$ cat src/rtl/mmio_bus_bridge_if.sv
// Bus bundle between the Hack CPU data port, block RAM and the I/O channels.
// slave: bridge side (takes CPU/RAM/IO inputs, drives strobes); master: environment side.
interface mmio_bus_bridge_if #(
    parameter int DATA_W   = 16,
    parameter int NUM_IO   = 4,
    parameter int IO_OFS_W = 4
);
    logic [14:0]            cpu_addr;
    logic [DATA_W-1:0]      cpu_wdata;
    logic                   cpu_wr;
    logic                   cpu_rd;
    logic [DATA_W-1:0]      cpu_rdata;
    logic                   cpu_stall;

    logic [13:0]            ram_addr;
    logic [DATA_W-1:0]      ram_wdata;
    logic                   ram_we;
    logic                   ram_re;
    logic [DATA_W-1:0]      ram_rdata;

    logic [NUM_IO-1:0]        io_sel;
    logic [IO_OFS_W-1:0]      io_addr;
    logic [DATA_W-1:0]        io_wdata;
    logic                     io_we;
    logic                     io_re;
    logic [NUM_IO*DATA_W-1:0] io_rdata;
    logic [NUM_IO-1:0]        io_ack;

    logic                   timeout_pulse;
    logic [7:0]             timeout_cnt;

    modport slave (
        input  cpu_addr, cpu_wdata, cpu_wr, cpu_rd,
        output cpu_rdata, cpu_stall,
        output ram_addr, ram_wdata, ram_we, ram_re,
        input  ram_rdata,
        output io_sel, io_addr, io_wdata, io_we, io_re,
        input  io_rdata, io_ack,
        output timeout_pulse, timeout_cnt
    );

    modport master (
        output cpu_addr, cpu_wdata, cpu_wr, cpu_rd,
        input  cpu_rdata, cpu_stall,
        input  ram_addr, ram_wdata, ram_we, ram_re,
        output ram_rdata,
        input  io_sel, io_addr, io_wdata, io_we, io_re,
        output io_rdata, io_ack,
        input  timeout_pulse, timeout_cnt
    );
endinterface

$ cat src/rtl/mmio_bus_bridge.sv
// Stall-capable Hack memory/I-O bridge: sync RAM with read latency, req/ack I/O, timeouts.
// Ports: clk, rst_n (async active-low), bus (mmio_bus_bridge_if.slave: cpu_*, ram_*, io_*, timeout_*).
module mmio_bus_bridge #(
    parameter int DATA_W     = 16,
    parameter int RAM_RD_LAT = 1,
    parameter int NUM_IO     = 4,
    parameter int IO_OFS_W   = 4,
    parameter int IO_TIMEOUT = 15
) (
    input  logic                 clk,
    input  logic                 rst_n,
    mmio_bus_bridge_if.slave     bus
);
    localparam int CH_W = (NUM_IO > 1) ? $clog2(NUM_IO) : 1;
    localparam logic [CH_W:0] NUM_IO_L = (CH_W+1)'(NUM_IO);

    typedef enum logic [1:0] {
        IDLE,
        RAM_WAIT,
        IO_WAIT,
        DONE
    } state_t;

    state_t              state_q, state_d;
    logic [2:0]          lat_q, lat_d;
    logic [7:0]          wait_q, wait_d;
    logic [DATA_W-1:0]   rdata_q, rdata_d;
    logic [CH_W-1:0]     ch_q, ch_d;
    logic [IO_OFS_W-1:0] ofs_q, ofs_d;
    logic [DATA_W-1:0]   wdat_q, wdat_d;
    logic                we_q, we_d;
    logic                re_q, re_d;
    logic [7:0]          tcnt_q, tcnt_d;

    logic            req;
    logic            is_rd;
    logic            is_ram;
    logic            is_io;
    logic            io_map;
    logic [CH_W-1:0] ch_dec;

    // Gating with rst_n keeps the combinational IDLE strobes at their
    // reset values while reset is held, even with a request pending.
    assign req    = (bus.cpu_wr | bus.cpu_rd) & rst_n;
    assign is_rd  = bus.cpu_rd & ~bus.cpu_wr;
    assign is_ram = ~bus.cpu_addr[14];
    assign is_io  = (bus.cpu_addr[14:13] == 2'b11);
    assign ch_dec = (NUM_IO == 1) ? '0 : bus.cpu_addr[IO_OFS_W +: CH_W];
    assign io_map = is_io & ({1'b0, ch_dec} < NUM_IO_L);

    assign bus.ram_addr    = bus.cpu_addr[13:0];
    assign bus.ram_wdata   = bus.cpu_wdata;
    assign bus.timeout_cnt = tcnt_q;

    always_ff @(posedge clk or negedge rst_n) begin
        if (!rst_n) begin
            state_q <= IDLE;
            lat_q   <= '0;
            wait_q  <= '0;
            rdata_q <= '0;
            ch_q    <= '0;
            ofs_q   <= '0;
            wdat_q  <= '0;
            we_q    <= 1'b0;
            re_q    <= 1'b0;
            tcnt_q  <= '0;
        end else begin
            state_q <= state_d;
            lat_q   <= lat_d;
            wait_q  <= wait_d;
            rdata_q <= rdata_d;
            ch_q    <= ch_d;
            ofs_q   <= ofs_d;
            wdat_q  <= wdat_d;
            we_q    <= we_d;
            re_q    <= re_d;
            tcnt_q  <= tcnt_d;
        end
    end

    always_comb begin
        state_d = state_q;
        lat_d   = lat_q;
        wait_d  = wait_q;
        rdata_d = rdata_q;
        ch_d    = ch_q;
        ofs_d   = ofs_q;
        wdat_d  = wdat_q;
        we_d    = we_q;
        re_d    = re_q;
        tcnt_d  = tcnt_q;

        bus.cpu_rdata     = '0;
        bus.cpu_stall     = 1'b0;
        bus.ram_we        = 1'b0;
        bus.ram_re        = 1'b0;
        bus.io_sel        = '0;
        bus.io_addr       = '0;
        bus.io_wdata      = '0;
        bus.io_we         = 1'b0;
        bus.io_re         = 1'b0;
        bus.timeout_pulse = 1'b0;

        unique case (state_q)
            IDLE: begin
                if (req) begin
                    if (is_ram) begin
                        if (bus.cpu_wr) begin
                            bus.ram_we = 1'b1;
                        end else begin
                            bus.ram_re    = 1'b1;
                            bus.cpu_stall = 1'b1;
                            lat_d         = 3'(RAM_RD_LAT);
                            state_d       = RAM_WAIT;
                        end
                    end else if (io_map) begin
                        bus.io_sel[ch_dec] = 1'b1;
                        bus.io_addr   = bus.cpu_addr[IO_OFS_W-1:0];
                        bus.io_wdata  = bus.cpu_wdata;
                        bus.io_we     = bus.cpu_wr;
                        bus.io_re     = is_rd;
                        bus.cpu_stall = 1'b1;
                        wait_d        = '0;
                        ch_d          = ch_dec;
                        ofs_d         = bus.cpu_addr[IO_OFS_W-1:0];
                        wdat_d        = bus.cpu_wdata;
                        we_d          = bus.cpu_wr;
                        re_d          = is_rd;
                        state_d       = IO_WAIT;
                    end
                    // Screen and unmapped channels: read 0, write dropped.
                end
            end
            RAM_WAIT: begin
                bus.cpu_stall = 1'b1;
                lat_d         = lat_q - 3'd1;
                if (lat_q == 3'd1) begin
                    rdata_d = bus.ram_rdata;
                    state_d = DONE;
                end
            end
            IO_WAIT: begin
                bus.cpu_stall    = 1'b1;
                bus.io_sel[ch_q] = 1'b1;
                bus.io_addr      = ofs_q;
                bus.io_wdata     = wdat_q;
                bus.io_we        = we_q;
                bus.io_re        = re_q;
                wait_d           = wait_q + 8'd1;
                // Ack is tested first so it wins over a same-cycle timeout.
                if (bus.io_ack[ch_q]) begin
                    if (re_q) begin
                        rdata_d = bus.io_rdata[int'(ch_q)*DATA_W +: DATA_W];
                    end
                    state_d = DONE;
                end else if (wait_q == 8'(IO_TIMEOUT - 1)) begin
                    rdata_d           = '0;
                    bus.timeout_pulse = 1'b1;
                    if (tcnt_q != 8'hFF) begin
                        tcnt_d = tcnt_q + 8'd1;
                    end
                    state_d = DONE;
                end
            end
            DONE: begin
                bus.cpu_rdata = rdata_q;
                state_d       = IDLE;
            end
            default: begin
                state_d = IDLE;
            end
        endcase
    end
endmodule

$ cat src/flat_wrapper.sv
// flat-port wrapper written by rule: the top's interface ports become plain ports
module mmio_bus_bridge_flat 
#(
    parameter int DATA_W     = 16,
    parameter int RAM_RD_LAT = 1,
    parameter int NUM_IO     = 4,
    parameter int IO_OFS_W   = 4,
    parameter int IO_TIMEOUT = 15
)
  (clk, rst_n, bus_cpu_addr, bus_cpu_wdata, bus_cpu_wr, bus_cpu_rd, bus_cpu_rdata, bus_cpu_stall, bus_ram_addr, bus_ram_wdata, bus_ram_we, bus_ram_re, bus_ram_rdata, bus_io_sel, bus_io_addr, bus_io_wdata, bus_io_we, bus_io_re, bus_io_rdata, bus_io_ack, bus_timeout_pulse, bus_timeout_cnt);
  mmio_bus_bridge_if #(.DATA_W(DATA_W), .NUM_IO(NUM_IO), .IO_OFS_W(IO_OFS_W)) bus_i ();
  input  logic clk;
  input  logic rst_n;
  input wire logic [$bits(bus_i.cpu_addr)-1:0] bus_cpu_addr;
  input wire logic [$bits(bus_i.cpu_wdata)-1:0] bus_cpu_wdata;
  input wire logic [$bits(bus_i.cpu_wr)-1:0] bus_cpu_wr;
  input wire logic [$bits(bus_i.cpu_rd)-1:0] bus_cpu_rd;
  output wire logic [$bits(bus_i.cpu_rdata)-1:0] bus_cpu_rdata;
  output wire logic [$bits(bus_i.cpu_stall)-1:0] bus_cpu_stall;
  output wire logic [$bits(bus_i.ram_addr)-1:0] bus_ram_addr;
  output wire logic [$bits(bus_i.ram_wdata)-1:0] bus_ram_wdata;
  output wire logic [$bits(bus_i.ram_we)-1:0] bus_ram_we;
  output wire logic [$bits(bus_i.ram_re)-1:0] bus_ram_re;
  input wire logic [$bits(bus_i.ram_rdata)-1:0] bus_ram_rdata;
  output wire logic [$bits(bus_i.io_sel)-1:0] bus_io_sel;
  output wire logic [$bits(bus_i.io_addr)-1:0] bus_io_addr;
  output wire logic [$bits(bus_i.io_wdata)-1:0] bus_io_wdata;
  output wire logic [$bits(bus_i.io_we)-1:0] bus_io_we;
  output wire logic [$bits(bus_i.io_re)-1:0] bus_io_re;
  input wire logic [$bits(bus_i.io_rdata)-1:0] bus_io_rdata;
  input wire logic [$bits(bus_i.io_ack)-1:0] bus_io_ack;
  output wire logic [$bits(bus_i.timeout_pulse)-1:0] bus_timeout_pulse;
  output wire logic [$bits(bus_i.timeout_cnt)-1:0] bus_timeout_cnt;
  assign bus_i.cpu_addr = bus_cpu_addr;
  assign bus_i.cpu_wdata = bus_cpu_wdata;
  assign bus_i.cpu_wr = bus_cpu_wr;
  assign bus_i.cpu_rd = bus_cpu_rd;
  assign bus_cpu_rdata = bus_i.cpu_rdata;
  assign bus_cpu_stall = bus_i.cpu_stall;
  assign bus_ram_addr = bus_i.ram_addr;
  assign bus_ram_wdata = bus_i.ram_wdata;
  assign bus_ram_we = bus_i.ram_we;
  assign bus_ram_re = bus_i.ram_re;
  assign bus_i.ram_rdata = bus_ram_rdata;
  assign bus_io_sel = bus_i.io_sel;
  assign bus_io_addr = bus_i.io_addr;
  assign bus_io_wdata = bus_i.io_wdata;
  assign bus_io_we = bus_i.io_we;
  assign bus_io_re = bus_i.io_re;
  assign bus_i.io_rdata = bus_io_rdata;
  assign bus_i.io_ack = bus_io_ack;
  assign bus_timeout_pulse = bus_i.timeout_pulse;
  assign bus_timeout_cnt = bus_i.timeout_cnt;
  mmio_bus_bridge #(.DATA_W(DATA_W), .RAM_RD_LAT(RAM_RD_LAT), .NUM_IO(NUM_IO), .IO_OFS_W(IO_OFS_W), .IO_TIMEOUT(IO_TIMEOUT)) u_core (.clk(clk), .rst_n(rst_n), .bus(bus_i));
endmodule
$ cat config.mk
export PLATFORM = ihp-sg13g2
export DESIGN_NAME = mmio_bus_bridge_flat
export DESIGN_NICKNAME = d
export VERILOG_FILES = /design/src/rtl/mmio_bus_bridge_if.sv /design/src/rtl/mmio_bus_bridge.sv /design/src/flat_wrapper.sv
export SDC_FILE = /design/constraint.sdc
export NUM_CORES = 1
export LEC_CHECK = 0
export BUFFER_PORTS_ARGS = -buffer_cell sg13g2_buf_4
export CORE_ASPECT_RATIO = 0.7
export CORE_MARGIN = 30
export CORE_UTILIZATION = 49
export CTS_CLUSTER_DIAMETER = 100
export CTS_CLUSTER_SIZE = 6
export DETAILED_ROUTE_END_ITERATION = 8
export GPL_ROUTABILITY_DRIVEN = 0
export HOLD_SLACK_MARGIN = 0.12
export MAX_ROUTING_LAYER = Metal4
export PLACE_DENSITY = 0.86
export SLEW_MARGIN = 20
export SYNTH_ARGS = -nofsm -noshare
export SYNTH_HDL_FRONTEND = slang
export SYNTH_SLANG_ARGS = --single-unit
export TNS_END_PERCENT = 30
$ cat constraint.sdc
create_clock -name clk -period 1.65 [get_ports clk]
set_clock_uncertainty 0.05 [all_clocks]
set_input_delay 0.165 -clock clk [delete_from_list [all_inputs] [get_ports clk]]
set_output_delay 0.165 -clock clk [all_outputs]
set_load 0.02 [all_outputs]
== Word-level counts from Yosys, hierarchy flattened ==
Cells that the tools add are included.

* Output and inout port bits: 84
* Bits in registers: 61
* Word-level logic and storage cells: 116
* Bits of input ports: 119

* Bitwise operators: 5
* Shift operators: 1
* Magnitude comparators: 4
* Add/sub/neg operators: 3
* Eq/ne operators: 17
* Muxes and demuxes: 63
* Reductions and logical operators: 13

{| class="wikitable"
|+ Operators by type and width
! kind !! count
|-
| $mux W16 || 8
|-
| $pmux W16 S2 || 2
|-
| $shiftx A64 B7 Y16 || 1
|-
| $mux W4 || 6
|-
| $mux W8 || 3
|-
| $mux W1 || 23
|-
| $reduce_and A4 Y1 || 5
|-
| $add A8 B1 Y8 const B || 2
|-
| $pmux W4 S2 || 2
|-
| $pmux W8 S2 || 1
|-
| $mux W2 || 7
|-
| $mux W3 || 3
|-
| $eq A8 B4 Y1 const B || 1
|-
| $ne A8 B8 Y1 const B || 1
|-
| $pmux W2 S4 || 1
|-
| $eq A2 B2 Y1 const B || 3
|-
| $lt A2 B3 Y1 const B || 2
|-
| $ne A2 B1 Y1 const B || 3
|-
| $ne A2 B2 Y1 const B || 3
|-
| $ne A3 B2 Y1 const B || 2
|-
| $pmux W1 S2 || 3
|-
| $pmux W3 S2 || 1
|-
| $reduce_bool A2 Y1 || 3
|-
| $reduce_and A5 Y1 || 1
|-
| other kinds (14) || 19
|}

== Longest topological paths before layout ==
Gate-level depths: netlist of run 1.

* Depth in word-level cells: 8
* Gate-level depth with buffers: 9
* Depth with buffers taken out: 5

== Least setup slack after synthesis of run 1 ==
No wires, ideal clock.

* Path type: register to register
* Start point: register u_core.ch_q[0]
* End point: register u_core.rdata_q[10]
* Data required time: 1.478 ns
* Buffers on the path: 3
* Arrival time: 1.127 ns
* Setup time: 0.122 ns
* Stages on the path, launching flop included: 9
* Path slack: 0.351 ns
* Period minus slack after synthesis: 1.299 ns
* Path through: dfrbpq_1 buf_4 mux2_1 or2_1 and2_2 mux2_1 buf_8 buf_16 mux2_1

* Cells in the longest elaborated chain, start to end: 4
* Elaborated cells on any way between the ends: 9
* Those cells by class: eq/ne (2); shift (1); mux (5); reduce/logical (1)

{| class="wikitable"
|+ Ends and longest elaborated chain
! what !! RTL line !! source
|-
| start, declared || mmio_bus_bridge.sv:28 || <nowiki>logic [CH_W-1:0] ch_q, ch_d;</nowiki>
|-
| start signal, assigned || mmio_bus_bridge.sv:72 || <nowiki>ch_q <= ch_d;</nowiki>
|-
| $shiftx A64 B7 Y16 / $bmux W1 S2 (equally long branches) || mmio_bus_bridge.sv:153, mmio_bus_bridge.sv:151 ||
|-
| $mux W16 / $mux W1 (equally long branches) || mmio_bus_bridge.sv:152, mmio_bus_bridge.sv:151 ||
|-
| $mux W16 (tied with other cells) || mmio_bus_bridge.sv:151 || <nowiki>if (bus.io_ack[ch_q]) begin</nowiki>
|-
| $pmux W16 S2 / $reduce_and A4 Y1 (equally long branches) || n/a ||
|-
| end signal, assigned || mmio_bus_bridge.sv:71 || <nowiki>rdata_q <= rdata_d;</nowiki>
|-
| end, declared || mmio_bus_bridge.sv:27 || <nowiki>logic [DATA_W-1:0] rdata_q, rdata_d;</nowiki>
|}

Several ways; a longest one is shown, not always the timed one. The select of a mux whose other input is x is not followed.
A chain may end at the register's enable or synchronous reset.

== Worst setup path after layout of run 1 ==
* Start point: register u_core.state_q[0]
* End point: output port bus_io_wdata[8]

* Cells in the longest elaborated chain, start to end: 2
* Elaborated cells on any way between the ends: 3
* Those cells by class: eq/ne (1); mux (1); reduce/logical (1)

{| class="wikitable"
|+ Ends and longest elaborated chain
! what !! RTL line !! source
|-
| start, declared || mmio_bus_bridge.sv:24 || <nowiki>state_t state_q, state_d;</nowiki>
|-
| start signal, assigned || mmio_bus_bridge.sv:68 || <nowiki>state_q <= state_d;</nowiki>
|-
| $eq A2 B2 Y1 / $logic_not A2 Y1 (equally long branches) || mmio_bus_bridge.sv:104 || <nowiki>unique case (state_q)</nowiki>
|-
| $pmux W16 S2 * || mmio_bus_bridge.sv:104 ||
|-
| end, declared || flat_wrapper.sv:27 || <nowiki>output wire logic [$bits(bus_i.io_wdata)-1:0] bus_io_wdata;</nowiki>
|}

Mark *: on every way between the ends. The rest lies on a longest branch, timed or not.

==> reports/qor.yml, run 1 <==
synthesis:
  yosysTopAreaCellShare: 0.431
  ys.flop_type: "dfrbpq_1"
  synthCells: 419
  syn-cell-area_um2: 6930
  yosysWarnings: 1
  synth_most_common_cell: "mux2_1"
  netlist_top_cells_count: "77 x mux2_1, 61 x dfrbpq_1, 50 x inv_1"
  yosys_register_bits: 61
  synth_fp_nets: 538
  yosys-top-cells-area: "dfrbpq_1 43%, mux2_1 20%, a22oi_1 7.0%"
  synth_area_leader_cell: "dfrbpq_1"
  yosysSeqAreaShare: 0.431
  ys_types: 31
  syn_area_per_cell_um2: 16.6
finish:
  instances_no_fill: 661
  nets: 779
  drive_gt1_frac: 0.343
  final_core_util: 0.788
  area_delta_synth_final_pct: 58.1
  diodes: 0
drt:
  dr.pass1.iters: 6
  finalWirelength_mm: 22.4
  vias: 3900
  drtIter0Drc: 296
  routed_via_density: 5.90
  post-route-drc-count: 0
  drt.antenna.violating_nets: 0
  wl_per_cell_um: 33.9
timing:
  fmax_ghz: 0.632
  worst_slew_pin_slew_ns: 0.252
  maxSlewViolCount: 0
  drv_fanout: 1
  timing.final.crit_period_ns: 1.58
  setup_viol: 0
  finalCritPeriodShare: 0.959
  timing.setup.tns_ns: 0
  maxSlewHeadroom: 0.900
  finalHoldViolCount: 0
cts:
  htreeDepth: 4
  clock_latency_ns: 0.29
  clkSinkCount: 61
  cts_max_path_buffers: 2
  clk_pin_slew_worst_paths_ns: 0.03
  cts_tree: "done"
  clock-root-buffer: "buf_8"
  post-cts-setup-buffers: 0
  numCtsBuffers: 17
grt:
  grt_start_max_net_pins: 17
  grt_overflow: 0
  grt_pass1_vias: 4117
  track_usage: 0.124
  antenna_found_initial: 0
  grt_pass1_wl_mm: 32.1
place:
  port_buffers: 188
  dp_hpwl_mm: 17.8
  dpl.cell_count: 607
worst_setup_path:
  crit_type: "flop to output pin"
  cp_data_arrival_time_ns: 1.37
  critPathMaxFanout: 8
  r2r-end: "u_core.rdata_q[12]"
  worstSetupEndpoint: "bus_io_wdata[8]"
  critPathLaunchType: "flop"
  end_kind: "output pin"
  reg2reg_from: "u_core.ch_q[0]"
  required_ns: 1.43
  startpoint: "u_core.state_q[0]"
  rr_worst_depth: 6
  reg2reg_slack_ns: 0.10
power_and_ir_drop:
  p_sw_uw: 2160
  p_leak_uw: 0.310
  p_per_area_nw_per_um2: 736
  swShare: 0.267
  p_total_uw: 8060
  internal_power_uw: 5910
  p_clk_frac: 0.248
  pwr-share-seq: 0.397
  ir_drop_uv: 12000
  p_comb_frac: 0.355
floorplanning:
  ios: 203
  fp.dieArea_um2: 32300
  tap_cells: 0
  fp.coreArea_um2: 13900
  dieWidth_um: 202
  fp-row-count: 26
  start_util: 0.498
  die_y_um: 160
job:
  max-cap-violations: 0
outcome:
  violations: "max-fanout violations"
  status: "finished with violations"
hold_path:
  min_path_type: "input pin to flop"
[how the worst min path moves through the flow]
stage | start | endpoint | slack (ns) | cells after the start
final | bus_ram_rdata[0] | u_core.rdata_q[0] | 0.13 | 4
after global routing | bus_ram_rdata[9] | u_core.rdata_q[9] | 0.13 | 4
after CTS | bus_ram_rdata[6] | u_core.rdata_q[6] | 0.12 | 4
after detailed placement | u_core.bus.timeout_cnt[3] | u_core.bus.timeout_cnt[3] | 0.24 | 1
after global placement | u_core.re_q | u_core.re_q | 0.23 | 2
after floorplan | rst_n | u_core.bus.timeout_cnt[0] | 0.21 | 0
[power groups by stage]
stage          Combinational [uW]  Clock, uW  Sequential, uW
2_1_floorplan                1930          0            3110
3_3_place_gp                 2640          0            3170
3_5_place_dp                 2730          0            3200
4_1_cts                      2830       2010            3190
5_1_grt                      3070       2070            3250
6_report                     2860       2000            3200
[worst max-delay path: stages, from the launching register on]
cell and delay (ns):
dfrbpq_2 0.21, buf_2 0.12, nor2_2 0.08, nor2b_2 0.13, buf_8 0.11, buf_4 0.11, buf_8 0.09, a22oi_1 0.07
inv_1 0.06, buf_4 0.11
[timing repair]
action / 4_1_cts / 5_1_grt
hold buffers: 35 / 0
gates resized for setup: 7 / 12
hold endpoints to repair: 37 / 0
endpoints found under the setup margin: 22 / 31
pin swaps: 0 / 0
[cells by family (layout without fill, tap and decap cells)]
family                 after synthesis  in the layout  share of synthesized area
AO/OA/AOI/OAI                       82             82                      0.122
XOR/XNOR                             6              6                     0.0126
buffers and inverters              108            350                      0.118
flip-flops                          61             61                      0.431
multiplexers                        77             77                      0.202
AND/OR/NAND/NOR                     85             85                      0.115
[through the flow]
stage | worst slack, ns | area (um2) | hold slack [ns]
floorplan | 0.351 | 6930 | 0.211
global placement | 0.146 | 9540 | 0.231
detailed placement | -0.0156 | 9570 | 0.240
CTS | 0.0114 | 10900 | 0.121
global route | -0.0122 | 11000 | 0.127
finish | 0.0680 | 11000 | 0.128
[registers in the layout (all words and copies together) (netlist names)]
signal,count
u_core.bus.timeout_cnt,8
u_core.state_q,2
u_core.ofs_q,4
u_core.wdat_q,16
u_core.ch_q,2
u_core.lat_q,3
u_core.wait_q,8
u_core.re_q,1
u_core.we_q,1
u_core.rdata_q,16
[cells in the final DEF, fill, tap and decap left out, types with 2 or more instances in the layout]
cell and n:
nor3_1 6, xnor2_1 5, buf_1 42, nand3_1 8
and2_1 21, dfrbpq_1 60, nor2_1 7, a21o_1 4
inv_1 53, nand3b_1 3, or2_1 3, dlygate4sd3_1 35
nor2b_2 2, a22oi_1 45, nand4_1 3, buf_2 10
and3_1 3, buf_8 4, nand2_1 12, mux2_1 76
and4_1 3, buf_4 190, nor2b_1 4, buf_16 16
o21ai_1 31, nand2b_1 6
[cell type report]
type | count | area, um2
Fill cell | 537 | 2950
Inverter | 50 | 272
Clock inverter | 3 | 16.3
Timing Repair Buffer | 280 | 3800
Multi-Input combinational cell | 250 | 3140
Sequential cell | 61 | 2990
Clock buffer | 17 | 749
[per-layer routing]
layer	up-vias	routed length (um)	global-route usage
Metal1	1947	-	-
Metal3	106	9590	0.139
Metal4	0	476	0
Metal2	1847	12300	0.229
Metal5	-	0	-
No activity file was read; power rests on OpenSTA's default activity.
==> inputs of run 2 (changes only) <==
Settings changed: CORE_UTILIZATION 49 to 40, PLACE_DENSITY 0.86 to 0.72.
==> reports/qor.yml, run 2 (synthesized netlist as in run 1, its figures left out) <==
outcome:
  status: "finished with violations"
  violations: "max-fanout violations"
finish:
  final_common_cell: "buf_4"
  layout_top_registers: "u_core.rdata_q (16), u_core.wdat_q (16)"
  most-common-layout-cells: "191 x buf_4, 76 x mux2_1, 60 x dfrbpq_1"
  drive_gt1_frac: 0.345
  n_fill_cell: 857
  fin_area_um2: 11000
  diodes: 0
  nets: 782
  area_delta_synth_final_pct: 58.9
drt:
  wl_per_cell_um: 32.1
  drtIter0Drc: 190
  vias: 3753
  drt.antenna.violating_nets: 0
  wirelength_metal2_mm: 12.0
  wl_metal3_mm: 8.88
  post-route-drc-count: 0
  dr.pass1.iters: 4
  route.metal4.wl_um: 414
  finalWirelength_mm: 21.3
  routed_via_density: 5.65
place:
  place_area_um2: 9570
  dp_hpwl_mm: 17.6
  place_ws_ns: 0.0542
  port_buffers: 188
worst_setup_path:
  required_ns: 1.43
  crit_path_cell_trace: "buf_8, nor2_2, nor2b_2, buf_8, buf_1, a22oi_1, inv_1, buf_4"
  cp_num_buf_inv: 5
  end_kind: "output pin"
  critPathTopFamily: "buffers and inverters"
  critPathLaunchType: "flop"
  rr_worst_depth: 6
  critPathSlowestCell: "dfrbpq_2"
  worstSetupEndpoint: "bus_io_wdata[9]"
  cp_data_arrival_time_ns: 1.33
  reg2reg_from: "u_core.state_q[1]"
  critPathMaxFanout: 8
  crit_type: "flop to output pin"
  crit_top_cell: "buf_8"
  startpoint: "u_core.state_q[0]"
  r2r-end: "u_core.bus.timeout_cnt[3]"
  critPathMaxStageDelay_ns: 0.21
  path_depth: 8
  reg2reg_slack_ns: 0.12
grt:
  grt_overflow: 0
  track_usage: 0.103
  grt_start_max_net_pins: 17
  grt_pass1_wl_mm: 30.6
  grt_pass1_vias: 3993
  antenna_found_initial: 0
timing:
  finalCritPeriodShare: 0.939
  setup_viol: 0
  maxSlewViolCount: 0
  worst_slack_ns: 0.101
  finalHoldViolCount: 0
  maxSlewHeadroom: 0.844
  drv_fanout: 1
  fmax_ghz: 0.646
  timing.final.crit_period_ns: 1.55
  finalHoldWorstSlack_ns: 0.118
  worst_slew_pin_slew_ns: 0.392
cts:
  clock-root-buffer: "buf_8"
  htreeDepth: 4
  cts_tree: "done"
  cts_max_path_buffers: 2
  clock_latency_ns: 0.29
  numCtsBuffers: 17
  clkSinkCount: 61
  clk_pin_slew_worst_paths_ns: 0.03
floorplanning:
  die_y_um: 170
  ios: 203
  fp-row-count: 29
  fp.dieArea_um2: 37000
  start_util: 0.403
  tap_cells: 0
  fp.coreArea_um2: 17200
  dieWidth_um: 217
hold_path:
  min_path_type: "input pin to flop"
  hold_start: "bus_cpu_wr"
power_and_ir_drop:
  internal_power_uw: 5940
  p_per_area_nw_per_um2: 730
  pwr-share-seq: 0.396
  ir_drop_uv: 8720
  p_clk_frac: 0.247
  p_comb_frac: 0.356
  p_leak_uw: 0.500
  p_total_uw: 8050
  p_sw_uw: 2100
  swShare: 0.261
job:
  max-cap-violations: 0
==> run 2: cell count changes in the layout (fill, tap and decap cells not counted) <==
cell and delta:
buf_4 +1, buf_8 +1, dlygate4sd3_1 +1
==> run 2: worst min-delay path: stages <==
cell and delay, ns:
buf_4 0.08, nand2b_1 0.11, o21ai_1 0.06
==> run 2: worst min path at each step <==
stage | end | cells past startpoint
4_1_cts | u_core.re_q | 3
2_1_floorplan | u_core.bus.timeout_cnt[0] | 0
5_1_grt | u_core.rdata_q[4] | 4
3_5_place_dp | u_core.bus.timeout_cnt[3] | 1
6_report | u_core.re_q | 3
3_3_place_gp | u_core.re_q | 2
==> run 2: through the flow <==
stage	instances	TNS (ns)	util
detailed placement	604	0	0.556
global placement	603	0	0.556
CTS	660	0	0.637
global route	664	-0.00111	0.640
finish	664	0	0.640
floorplan	419	0	-
==> run 2: metal layers <==
metal,up-vias,part of all wire,global-route usage
Metal1,1958,-,-
Metal2,1739,0.56,0.193
Metal3,56,0.42,0.114
Metal4,0,0.019,0
Metal5,-,0,-
==> run 2: cell type report <==
cell class / instances / area (um2) / share of cell area
multi-input cells: 250 / 3140 / 0.285
inverters: 50 / 272 / 0.0247
clock buffers: 17 / 749 / 0.0680
flip-flops and latches: 61 / 2990 / 0.271
repair buffers: 283 / 3850 / 0.349
clock inverters: 3 / 16.3 / 0.00148
==> run 2: repair_timing <==
| action | in CTS | in global routing |
|---|---|---|
| hold buffers | 36 | 0 |
| gates resized for setup | 10 | 7 |
| setup buffers | 0 | 4 |
| endpoints found under the setup margin | 21 | 21 |
| endpoints found under the hold margin | 38 | 0 |
==> run 2: power groups by stage <==
stage | combinational, uW | clock (uW) | sequential, uW
after floorplan | 1930 | 0 | 3110
after global placement | 2680 | 0 | 3180
after detailed placement | 2730 | 0 | 3200
after CTS | 2850 | 2020 | 3190
after global routing | 3100 | 2070 | 3240
final | 2870 | 1990 | 3190
==> inputs of run 3 (changes only) <==
==> constraint.sdc (replaced) <==
create_clock -name clk -period 1.65 [get_ports clk]
set_clock_uncertainty 0.05 [all_clocks]
set_input_delay 0.0825 -clock clk [delete_from_list [all_inputs] [get_ports clk]]
set_output_delay 0.0825 -clock clk [all_outputs]
set_load 0.02 [all_outputs]
==> reports/qor.yml, run 3 (synthesized netlist as in run 1, its figures left out) <==
outcome:
  status: "finished with violations"
  violations: "max-fanout violations"
grt:
  grt_start_max_net_pins: 17
  grt_pass1_vias: 4107
  grt_pass1_wl_mm: 31.0
  grt_overflow: 0
  track_usage: 0.105
  antenna_found_initial: 0
timing:
  worst_slack_ns: 0.121
  drv_fanout: 1
  timing.final.crit_period_ns: 1.53
  finalCritPeriodShare: 0.927
  worst_slew_pin_slew_ns: 0.286
  fmax_ghz: 0.654
  finalHoldViolCount: 0
  timing.setup.tns_ns: 0
  maxSlewViolCount: 0
  rsz0062_at_grt: "false"
  maxSlewHeadroom: 0.886
  setup_viol: 0
floorplanning:
  die_y_um: 170
  start_util: 0.403
  fp.dieArea_um2: 37000
  dieWidth_um: 217
  fp.coreArea_um2: 17200
  tap_cells: 0
  fp-row-count: 29
  ios: 203
worst_setup_path:
  critPathMaxStageDelay_ns: 0.25
  cp_data_arrival_time_ns: 1.65
  reg2reg_from: "u_core.ch_q[0]"
  critPathSlowestCell: "buf_1"
  r2r-end: "u_core.rdata_q[12]"
  end_kind: "flop"
  crit_path_cell_trace: "buf_2, buf_1, buf_1, mux2_1, a22oi_1, o21ai_1, mux2_1"
  crit_type: "flop to flop"
  required_ns: 1.77
  critPathMaxFanout: 8
  rr_worst_depth: 7
  critPathLaunchType: "flop"
  reg2reg_slack_ns: 0.12
power_and_ir_drop:
  ir_drop_uv: 75300
  p_per_area_nw_per_um2: 719
  p_leak_uw: 0.499
  p_total_uw: 8010
drt:
  vias: 3775
  wl_per_cell_um: 32.0
  routed_via_density: 5.64
  wirelength_metal2_mm: 12.2
  dr.pass1.iters: 4
  finalWirelength_mm: 21.4
  post-route-drc-count: 0
  route.metal4.wl_um: 219
  drt.antenna.violating_nets: 0
  wl_metal3_mm: 9.03
  drtIter0Drc: 162
finish:
  layout_top_registers: "u_core.rdata_q (16), u_core.wdat_q (16)"
  diodes: 0
  instances_no_fill: 669
  nets: 787
  fin_area_um2: 11100
  drive_gt1_frac: 0.326
  final_common_cell: "buf_4"
  area_delta_synth_final_pct: 60.5
  n_fill_cell: 823
  most-common-layout-cells: "189 x buf_4, 77 x mux2_1, 61 x dfrbpq_1"
place:
  place_ws_ns: 0.0484
  dpl.cell_count: 596
  dp_hpwl_mm: 17.1
  place_area_um2: 9490
  port_buffers: 188
job:
  max-cap-violations: 0
cts:
  clk_pin_slew_worst_paths_ns: 0.03
  cts_tree: "done"
  htreeDepth: 4
  clock_latency_ns: 0.29
  clkSinkCount: 61
  cts_max_path_buffers: 2
  numCtsBuffers: 17
  clock-root-buffer: "buf_8"
hold_path:
  min_delay_worst_endpoint: "u_core.rdata_q[14]"
  min_path_type: "input pin to flop"
  hold_start: "bus_io_rdata[46]"
  hold-path-cell-count: 5
## run 3: cell types whose count changed in the layout (fill, tap and decap cells not counted), sizes merged
cell / delta
dlygate4sd3: +17
buf: -12
## run 3: repair_timing
action,4_1_cts,5_1_grt
setup endpoints to repair,7,20
hold buffers,53,0
endpoints found under the hold margin,52,0
setup buffers,0,0
resized for setup,1,5
## run 3: metrics by stage
step,hold slack [ns],utilization
after global routing,0.133,0.647
after floorplan,0.128,-
after CTS,0.122,0.646
final,0.137,0.647
after global placement,0.115,0.551
after detailed placement,0.115,0.551
## run 3: routing by layer
layer	track usage	part of all wire	vias up
Metal1	-	-	1964
Metal3	0.118	0.42	57
Metal2	0.194	0.57	1754
Metal4	0	0.010	0
Metal5	-	0	-
## run 3: final cells by class
class / instances / area [um2] / share of cell area
timing repair buffer: 288 / 3970 / 0.357
multi-input combinational: 250 / 3130 / 0.282
sequential: 61 / 2990 / 0.268
clock buffer: 17 / 749 / 0.0673
inverter: 50 / 272 / 0.0244
clock inverter: 3 / 16.3 / 0.00147
## run 3: how the worst max path moves through the flow
stage | slack (ns) | endpoint | start | cells after the start
2_1_floorplan | 0.35 | u_core.rdata_q[10] | u_core.ch_q[0] | 8
3_3_place_gp | 0.15 | u_core.rdata_q[13] | u_core.ch_q[0] | 6
3_5_place_dp | 0.05 | u_core.rdata_q[13] | u_core.ch_q[0] | 6
4_1_cts | 0.03 | bus_io_sel[1] | u_core.state_q[1] | 8
5_1_grt | 0.002 | u_core.rdata_q[15] | u_core.ch_q[0] | 7
6_report | 0.12 | u_core.rdata_q[12] | u_core.ch_q[0] | 7
## run 3: critical path: cells and delay by family (launching register included)
kind            cells  cell delay, ns
buf+inv             3            0.63
mux                 2            0.34
flops               1            0.24
compound gates      2            0.15
## run 3: where the power goes
group          total (uW)  switching (uW)  internal [uW]
clock network        1990             540           1450
logic                2830            1270           1560
registers            3180             280           2900
total                8010            2090           5920
